===== src/rtl/dac_stream_pkg.sv =====
// dac_stream_pkg: shared types and helpers for the DAC stream arbiter
package dac_stream_pkg;
  localparam int DAC_BATCH_WIDTH = 256;
  typedef logic [DAC_BATCH_WIDTH-1:0] dac_batch_t;
  typedef enum logic [1:0] {IDLE, GRANT0, GRANT1} state_t;
  function automatic state_t grant_state(input logic g);
    return g ? GRANT1 : GRANT0;
  endfunction
endpackage


===== src/rtl/rr_grant_sel.sv =====
// rr_grant_sel: 2-way round-robin picker, favours the source that was not served last
module rr_grant_sel (
  input  logic i_v0,
  input  logic i_v1,
  input  logic i_last,
  output logic o_any,
  output logic o_sel
);
  assign o_any = i_v0 | i_v1;
  assign o_sel = (i_v0 & i_v1) ? ~i_last : i_v1;
endmodule


===== src/rtl/dac_stream_arbiter.sv =====
// dac_stream_arbiter: burst-granular round-robin share of the DAC AXI-stream output
module dac_stream_arbiter
  import dac_stream_pkg::*;
#(
  parameter int DATA_WIDTH = DAC_BATCH_WIDTH,
  parameter int MAX_BURST  = 16,
  parameter int CNT_WIDTH  = 32
) (
  input  logic                  m_axis_aclk,
  input  logic                  rst,
  input  logic                  enable,
  input  logic                  s0_tvalid,
  output logic                  s0_tready,
  input  logic [DATA_WIDTH-1:0] s0_tdata,
  input  logic                  s0_tlast,
  input  logic                  s1_tvalid,
  output logic                  s1_tready,
  input  logic [DATA_WIDTH-1:0] s1_tdata,
  input  logic                  s1_tlast,
  output logic                  m_tvalid,
  input  logic                  m_tready,
  output logic [DATA_WIDTH-1:0] m_tdata,
  output logic                  m_tlast,
  output logic                  dacDomain_batch_valid,
  output logic                  grant_id,
  output logic                  busy,
  output logic [CNT_WIDTH-1:0]  batch_count
);
  localparam int BW = $clog2(MAX_BURST + 1);
  localparam logic [BW-1:0] LAST_BEAT = BW'(MAX_BURST - 1);
  state_t r_state, w_nxt;
  logic r_grant, r_last;
  logic [BW-1:0] r_beat;
  logic [CNT_WIDTH-1:0] r_count;
  logic w_g0, w_g1, w_beat, w_end, w_any, w_sel;
  assign w_g0 = r_state == GRANT0;
  assign w_g1 = r_state == GRANT1;
  assign busy = w_g0 | w_g1;
  assign grant_id = r_grant;
  assign batch_count = r_count;
  assign s0_tready = w_g0 & m_tready;
  assign s1_tready = w_g1 & m_tready;
  assign m_tvalid = (w_g0 & s0_tvalid) | (w_g1 & s1_tvalid);
  assign m_tdata = w_g0 ? s0_tdata : w_g1 ? s1_tdata : '0;
  assign m_tlast = (w_g0 & s0_tlast) | (w_g1 & s1_tlast) | (busy & (r_beat == LAST_BEAT));
  assign w_beat = m_tvalid & m_tready;
  assign w_end = w_beat & m_tlast;
  assign dacDomain_batch_valid = w_beat;
  rr_grant_sel u_sel (
    .i_v0  (s0_tvalid),
    .i_v1  (s1_tvalid),
    .i_last(busy ? r_grant : r_last),
    .o_any (w_any),
    .o_sel (w_sel)
  );
  // re-arbitrate only from IDLE or at a burst end; otherwise hold the grant
  always_comb begin
    w_nxt = (!busy | w_end) ? ((enable & w_any) ? grant_state(w_sel) : IDLE) : r_state;
  end
  // grant state, burst beat counter, last-served source and delivered-batch counter
  always_ff @(posedge m_axis_aclk) begin
    if (rst) begin
      r_state <= IDLE;
      r_grant <= 1'b0;
      r_last  <= 1'b1;
      r_beat  <= '0;
      r_count <= '0;
    end else begin
      r_state <= w_nxt;
      r_grant <= w_nxt == GRANT1;
      if (w_end) begin
        r_last <= r_grant;
        r_beat <= '0;
      end else if (w_beat) r_beat <= r_beat + 1'b1;
      if (w_beat) r_count <= r_count + 1'b1;
    end
  end
endmodule


===== config.mk =====
export PLATFORM = asap7
export DESIGN_NAME = dac_stream_arbiter
export DESIGN_NICKNAME = d
export VERILOG_FILES = /design/src/rtl/dac_stream_pkg.sv /design/src/rtl/rr_grant_sel.sv /design/src/rtl/dac_stream_arbiter.sv
export SDC_FILE = /design/constraint.sdc
export NUM_CORES = 1
export LEC_CHECK = 0
export BUFFER_PORTS_ARGS = -buffer_cell BUFx3_ASAP7_75t_R
export CAP_MARGIN = 10
export CORE_AREA = 1.2 1.2 26.6 26.8
export CORNER = TC
export CTS_BUF_LIST = BUFx4_ASAP7_75t_R BUFx8_ASAP7_75t_R BUFx16f_ASAP7_75t_R
export DETAILED_ROUTE_END_ITERATION = 12
export DIE_AREA = 0 0 27.8 28
export HOLD_SLACK_MARGIN = 3.0
export PLACE_DENSITY = 0.34
export SYNTH_ARGS = -nofsm -noshare
export SYNTH_HDL_FRONTEND = slang
export SYNTH_SLANG_ARGS = --single-unit

===== constraint.sdc =====
# times in ps, capacitances in fF
create_clock -name m_axis_aclk -period 830 [get_ports m_axis_aclk]
set_input_delay 124.5 -clock m_axis_aclk [delete_from_list [all_inputs] [get_ports m_axis_aclk]]
set_output_delay 124.5 -clock m_axis_aclk [all_outputs]
set_load 2 [all_outputs]

==> results.cfg, run 1 <==
[clock_tree]
htreeDepth = 2
cts.sinks = 40
ctsLongestPathBuffers = 2
clk_pin_slew_ps = 18
cts_resized = 0
numCtsBuffers = 5
cts_setup_buffers = 0
hold_buffers = 0
clockRootBuffer = BUFx8
cts_tree = built
clk_latency_ps = 50

[die]
start_util_pct = 10.68
rows = 94
die_area_um2 = 778.4
die_w_um = 27.80
io_pins = 815
die_y_um = 28
coreArea_um2 = 642.8

[min_path]
holdPathEnd = r_beat[3]
min_delay_path_depth = 2
min_from = r_beat[3]
min_path_type = reg2reg

[route]
drtIter0Drc = 188
wire_per_inst_um = 4.997
ant_nets = 0
drt-total-wl_um = 7776
dr.max_layer_used = M7
dr_wl_m4_um = 1418
vias = 10810
wl_m3_um = 2610
wl_m2_um = 2317
drc = 0
drtPass1Iterations = 4
vias_per_cell = 6.945

[critical_path]
critPathArrivalTime_ps = 463
cp-start-kind = flop
required_ps = 706
rrSetupSlack_ps = 441
r2r_start = batch_count[6]
crit_type = reg2out
critPathCaptureType = primary output
reg2regPathDepth = 6
crit_fanout = 132
r2r-end = batch_count[28]

[synth]
synthTopCellsByArea = AO22x1 (49%), DFFHQNx1 (17%), BUFx2 (6.9%), XNOR2x2 (4.2%), AND2x2 (2.7%)
synthCells = 559
synth_seq_cells = 40
yosys_warnings = 1
async_reset_ff_share_pct = 0
synth_cell_types = 26
synth_common_cells = AO22x1 (257), BUFx2 (65), INVx1 (41)
synth_top_area_share_pct = 49.11
seq_area_frac_synth_pct = 16.99
synth_top_cell_by_area = AO22x1
syn-mean-instance-area_um2 = 0.1228
synth_flop_cell = DFFHQNx1
synth_most_common_cell = AO22x1
syn_area_um2 = 68.67
synth_nets = 1079

[final_layout]
diodes = 0
area_growth_pct = 109.3
fin_area_um2 = 143.7
nets = 1839
nFillCells = 3073
drive_above_1_share_pct = 66.97

[timing]
tns_ps = 0
worst_slew_pin_slew_ps = 251.3
maxSlewHeadroom_pct = 21.46
clock.fmax_mhz = 1703
maxSlewViolCount = 0
finalCritPeriodShare_pct = 70.76
period_needed_ps = 587.3
finClkSkew_ps = 3.391
rsz0062_at_grt = no
hold_ws_ps = 70.56
setup_violations = 0
finalHoldViolations = 0

[place]
routabilityCongestion = 0.7175
numPortBuffers = 814
place_area_um2 = 142.5
place_hpwl_um = 7061

[pwr]
switching_share_pct = 34.00
pwr-share-clk_pct = 16.1
seqPwrFrac_pct = 20.4
power_density_nw_per_um2 = 1997
p_switching_w = 0.00009759
p_int_w = 0.0001893
ir_drop_v = 0.0006624
p_leak_nw = 156.2
power_frac_comb_pct = 63.5

[grt]
grt_max_degree = 133
grt_pass1_wl_um = 9577
grt_pass1_vias = 9980
grt_overflow_total = 0
track_usage_pct = 11.28

[run_status]
outcome = finished clean

[run]
cap_violations = 0
logic make-up (layout without fill, tap and decap cells):
family	after synthesis	in the layout	share of synthesized area, %
adder cells (fa/ha/maj)	1	1	0.1911
buffers and inverters	108	869	9.809
flip-flops	40	40	16.99
XOR/XNOR	18	18	4.204
AO/OA/AOI/OAI	291	291	54.95
AND/OR/NAND/NOR	101	101	13.86
cell type report:
| type | count | area, um^2 | area share, % |
|---|---|---|---|
| clock buffers | 6 | 1.050 | 0.7304 |
| clock inverters | 2 | 0.1166 | 0.08116 |
| inverters | 42 | 1.852 | 1.288 |
| multi-input cells | 411 | 50.27 | 34.98 |
| flip-flops and latches | 40 | 11.66 | 8.116 |
| well taps | 236 | 6.882 | 4.788 |
| repair buffers | 819 | 71.88 | 50.02 |
how the worst max path moves through the flow:
stage	endpoint	slack, ps	cells after the start	from
final	m_tdata[38]	243	5	r_state[1]
after global placement	m_tdata[38]	329	5	r_state[1]
after CTS	m_tdata[38]	279	5	r_state[0]
after detailed placement	m_tdata[38]	334	5	r_state[0]
after global routing	m_tdata[38]	230	5	r_state[1]
after floorplan	dacDomain_batch_valid	463	4	s0_tvalid
power by group through the flow:
stage / clock network [W] / logic [W] / registers, W
floorplan: 0 / 0.0000645 / 0.0000603
global placement: 0 / 0.000185 / 0.0000605
detailed placement: 0 / 0.000184 / 0.0000605
CTS: 0.0000473 / 0.000184 / 0.0000585
global route: 0.0000492 / 0.000191 / 0.0000584
finish: 0.0000463 / 0.000182 / 0.0000585
metal layers:
metal  up-vias  GRT usage (%)
M1        3746              -
M2        5370          18.80
M3        1117          16.44
M4         560          10.32
M5          12          12.06
M6           2        0.06355
M7           -              0
placed cells by master (no fill, tap or decap):
cell / synthesis / final
BUFx3: 0 / 816
AO22x1: 257 / 257
INVx1: 41 / 41
DFFHQNx1: 40 / 40
AND2x2: 21 / 21
OR3x1: 21 / 21
XNOR2x2: 18 / 18
OR4x1: 17 / 17
AND3x1: 11 / 11
OR5x1: 10 / 10
OAI21x1: 9 / 9
OR2x2: 7 / 7
NOR2x1: 6 / 6
AOI21x1: 6 / 6
NAND2x1: 6 / 6
BUFx8: 0 / 6
AO21x1: 5 / 5
OA21x2: 5 / 5
INVx2: 1 / 3
OA211x2: 3 / 3
NOR3x1: 2 / 2
AOI211x1: 2 / 2
AO32x1: 2 / 2
BUFx6f: 1 / 2
AOI22x1: 1 / 1
AO211x2: 1 / 1
MAJx2: 1 / 1
BUFx10: 0 / 1
critical path, stage by stage (launching register included):
cell and delay, ps:
DFFHQNx1 74, INVx2 23, AND2x2 92, BUFx10 71, AO22x1 61, BUFx3 26
flip-flops by register name, indices dropped and copies added (netlist names):
name,cells
r_state,2
batch_count,32
r_beat,5
r_last,1
stage by stage:
| step | cells | setup slack, ps | utilization, % | total power [W] |
|---|---|---|---|---|
| global placement | 1548 | 329.1 | 22.18 | 0.0002452 |
| floorplan | 559 | 463.5 | - | 0.0001247 |
| CTS | 1556 | 278.6 | 22.36 | 0.0002900 |
| global route | 1556 | 230.3 | 22.36 | 0.0002982 |
| detailed placement | 1548 | 334.3 | 22.18 | 0.0002443 |
| finish | 1556 | 242.7 | 22.36 | 0.0002871 |
Power figures use the tool's default switching activity.
==> inputs of run 2 (changes only) <==
--- a/config.mk
+++ b/config.mk
@@ -7,13 +7,13 @@
 export LEC_CHECK = 0
 export BUFFER_PORTS_ARGS = -buffer_cell BUFx3_ASAP7_75t_R
 export CAP_MARGIN = 10
-export CORE_AREA = 1.2 1.2 26.6 26.8
+export CORE_AREA = 1.2 1.2 27 27.2
 export CORNER = TC
 export CTS_BUF_LIST = BUFx4_ASAP7_75t_R BUFx8_ASAP7_75t_R BUFx16f_ASAP7_75t_R
 export DETAILED_ROUTE_END_ITERATION = 12
-export DIE_AREA = 0 0 27.8 28
+export DIE_AREA = 0 0 28.2 28.4
 export HOLD_SLACK_MARGIN = 3.0
-export PLACE_DENSITY = 0.34
+export PLACE_DENSITY = 0.33
 export SYNTH_ARGS = -nofsm -noshare
 export SYNTH_HDL_FRONTEND = slang
 export SYNTH_SLANG_ARGS = --single-unit
==> constraint.sdc (replaced) <==
# times in ps, capacitances in fF
create_clock -name m_axis_aclk -period 585 [get_ports m_axis_aclk]
set_input_delay 87.75 -clock m_axis_aclk [delete_from_list [all_inputs] [get_ports m_axis_aclk]]
set_output_delay 87.75 -clock m_axis_aclk [all_outputs]
set_load 2 [all_outputs]
==> run 2 against run 1 <==
First-iteration DRC count down 15%. Critical endpoint is now m_tdata[133]. Clock skew decreased by 0.17 ps. Largest cell class unchanged. Routed wire length shrank 4.2%. Clock power rose by 54%.
==> results.cfg, run 2 (synthesized netlist as in run 1, its figures left out) <==
[place]
numPortBuffers = 814
routabilityCongestion = 0.6818
place_hpwl_um = 6781

[timing]
clock.fmax_mhz = 2120
finalCritPeriodShare_pct = 80.61
maxSlewHeadroom_pct = 40.11
maxSlewViolCount = 0
tns_ps = 0
setup_violations = 0
finClkSkew_ps = 3.218
finalHoldViolations = 0
rsz0062_at_grt = no
worst_slew_pin_slew_ps = 191.7
period_needed_ps = 471.6

[final_layout]
final_cell_mix = BUFx3 (818), AO22x1 (257), INVx1 (41)
drive_above_1_share_pct = 67.04
largest_register_ffs = 32
nets = 1843
area_growth_pct = 110.3
final_common_cell = BUFx3
post-route-util_pct = 21.85
diodes = 0

[die]
die_y_um = 28.40
io_pins = 815
coreArea_um2 = 660.7
die_w_um = 28.20
start_util_pct = 10.39
die_area_um2 = 800.9
rows = 95

[critical_path]
crit_fanout = 67
crit_path_top_delay_cell = AND2x2
cp-start-kind = flop
critPathArrivalTime_ps = 384
cp_top_family = buffers and inverters
path_buf_inv = 3
crit_type = reg2out
cp_cell_sequence = INVx2 -> AND2x2 -> BUFx6f -> AO22x1 -> BUFx3
slowest_delay_ps = 74
critPathCaptureType = primary output
required_ps = 497

[route]
drtPass1Iterations = 3
drt-total-wl_um = 7450
wl_m2_um = 2136
dr_wl_m4_um = 1092
drc = 0
wire_per_inst_um = 4.773
vias = 10710
ant_nets = 0
vias_per_cell = 6.858
drtIter0Drc = 159
wl_m3_um = 2723

[clock_tree]
clockRootBuffer = BUFx8
hold_buffers = 0
ctsLongestPathBuffers = 2
cts_tree = built
clk_latency_ps = 49
clk_pin_slew_ps = 16
cts_resized = 0
cts.sinks = 40
cts_setup_buffers = 0
htreeDepth = 2
numCtsBuffers = 5

[grt]
grt_pass1_wl_um = 9234
grt_max_degree = 117
grt_pass1_vias = 10180
grt_overflow_total = 0
track_usage_pct = 10.46

[pwr]
p_leak_nw = 157.6
power_density_nw_per_um2 = 2835
ir_drop_v = 0.001184

[min_path]
min_path_type = in2reg

[run_status]
outcome = finished clean

[run]
cap_violations = 0
==> run 2: path summary, 6_finish.rpt <==
path                   from               to  slack, ps  cells after the start
max              r_state[1]     m_tdata[133]        113                      5
min               s0_tvalid       r_state[0]         63                      2
max reg2reg  batch_count[6]  batch_count[24]        200                      6
min reg2reg       r_beat[3]        r_beat[3]         70                      2
==> run 2: through the flow <==
stage / power, W / hold WS, ps / instances / setup WS (ps) / cell area (um^2)
after floorplan: 0.0001769 / 65.85 / 559 / 236.9 / 68.67
after global placement: 0.0003457 / 68.72 / 1554 / 180.7 / 143.1
after detailed placement: 0.0003444 / 69.50 / 1554 / 177.3 / 143.1
after CTS: 0.0004152 / 61.95 / 1561 / 120.7 / 144.4
after global routing: 0.0004257 / 61.53 / 1561 / 90.30 / 144.4
final: 0.0004094 / 63.24 / 1561 / 113.4 / 144.4
==> run 2: final cells by class <==
cell class	count	area, um^2
fillers	3090	516.3
repair buffers	823	72.40
multi-input cells	411	50.27
flip-flops and latches	40	11.66
well taps	238	6.940
inverters	42	1.852
clock buffers	6	1.196
clock inverters	1	0.05832
==> run 2: worst reg2reg max path: stages, from the launching register on <==
cell and delay (ps):
DFFHQNx1 70, OR4x1 55, OR4x1 48, OR5x1 67
OR3x1 69, OR4x1 51, AOI21x1 13
==> run 2: report_power, final <==
| group | internal, W | switching [W] | total, W |
|---|---|---|---|
| registers | 0.0000820 | 0.00000101 | 0.0000830 |
| clock network | 0.0000412 | 0.0000299 | 0.0000711 |
| logic | 0.000151 | 0.000104 | 0.000255 |
==> run 2: routing by layer <==
metal	vias to the layer above	track usage, %	share of wire, %
M1	3753	-	-
M2	5364	17.25	29
M3	1054	16.86	37
M4	525	6.959	15
M5	8	11.97	20
M6	2	0.04582	0.027
M7	-	0	0
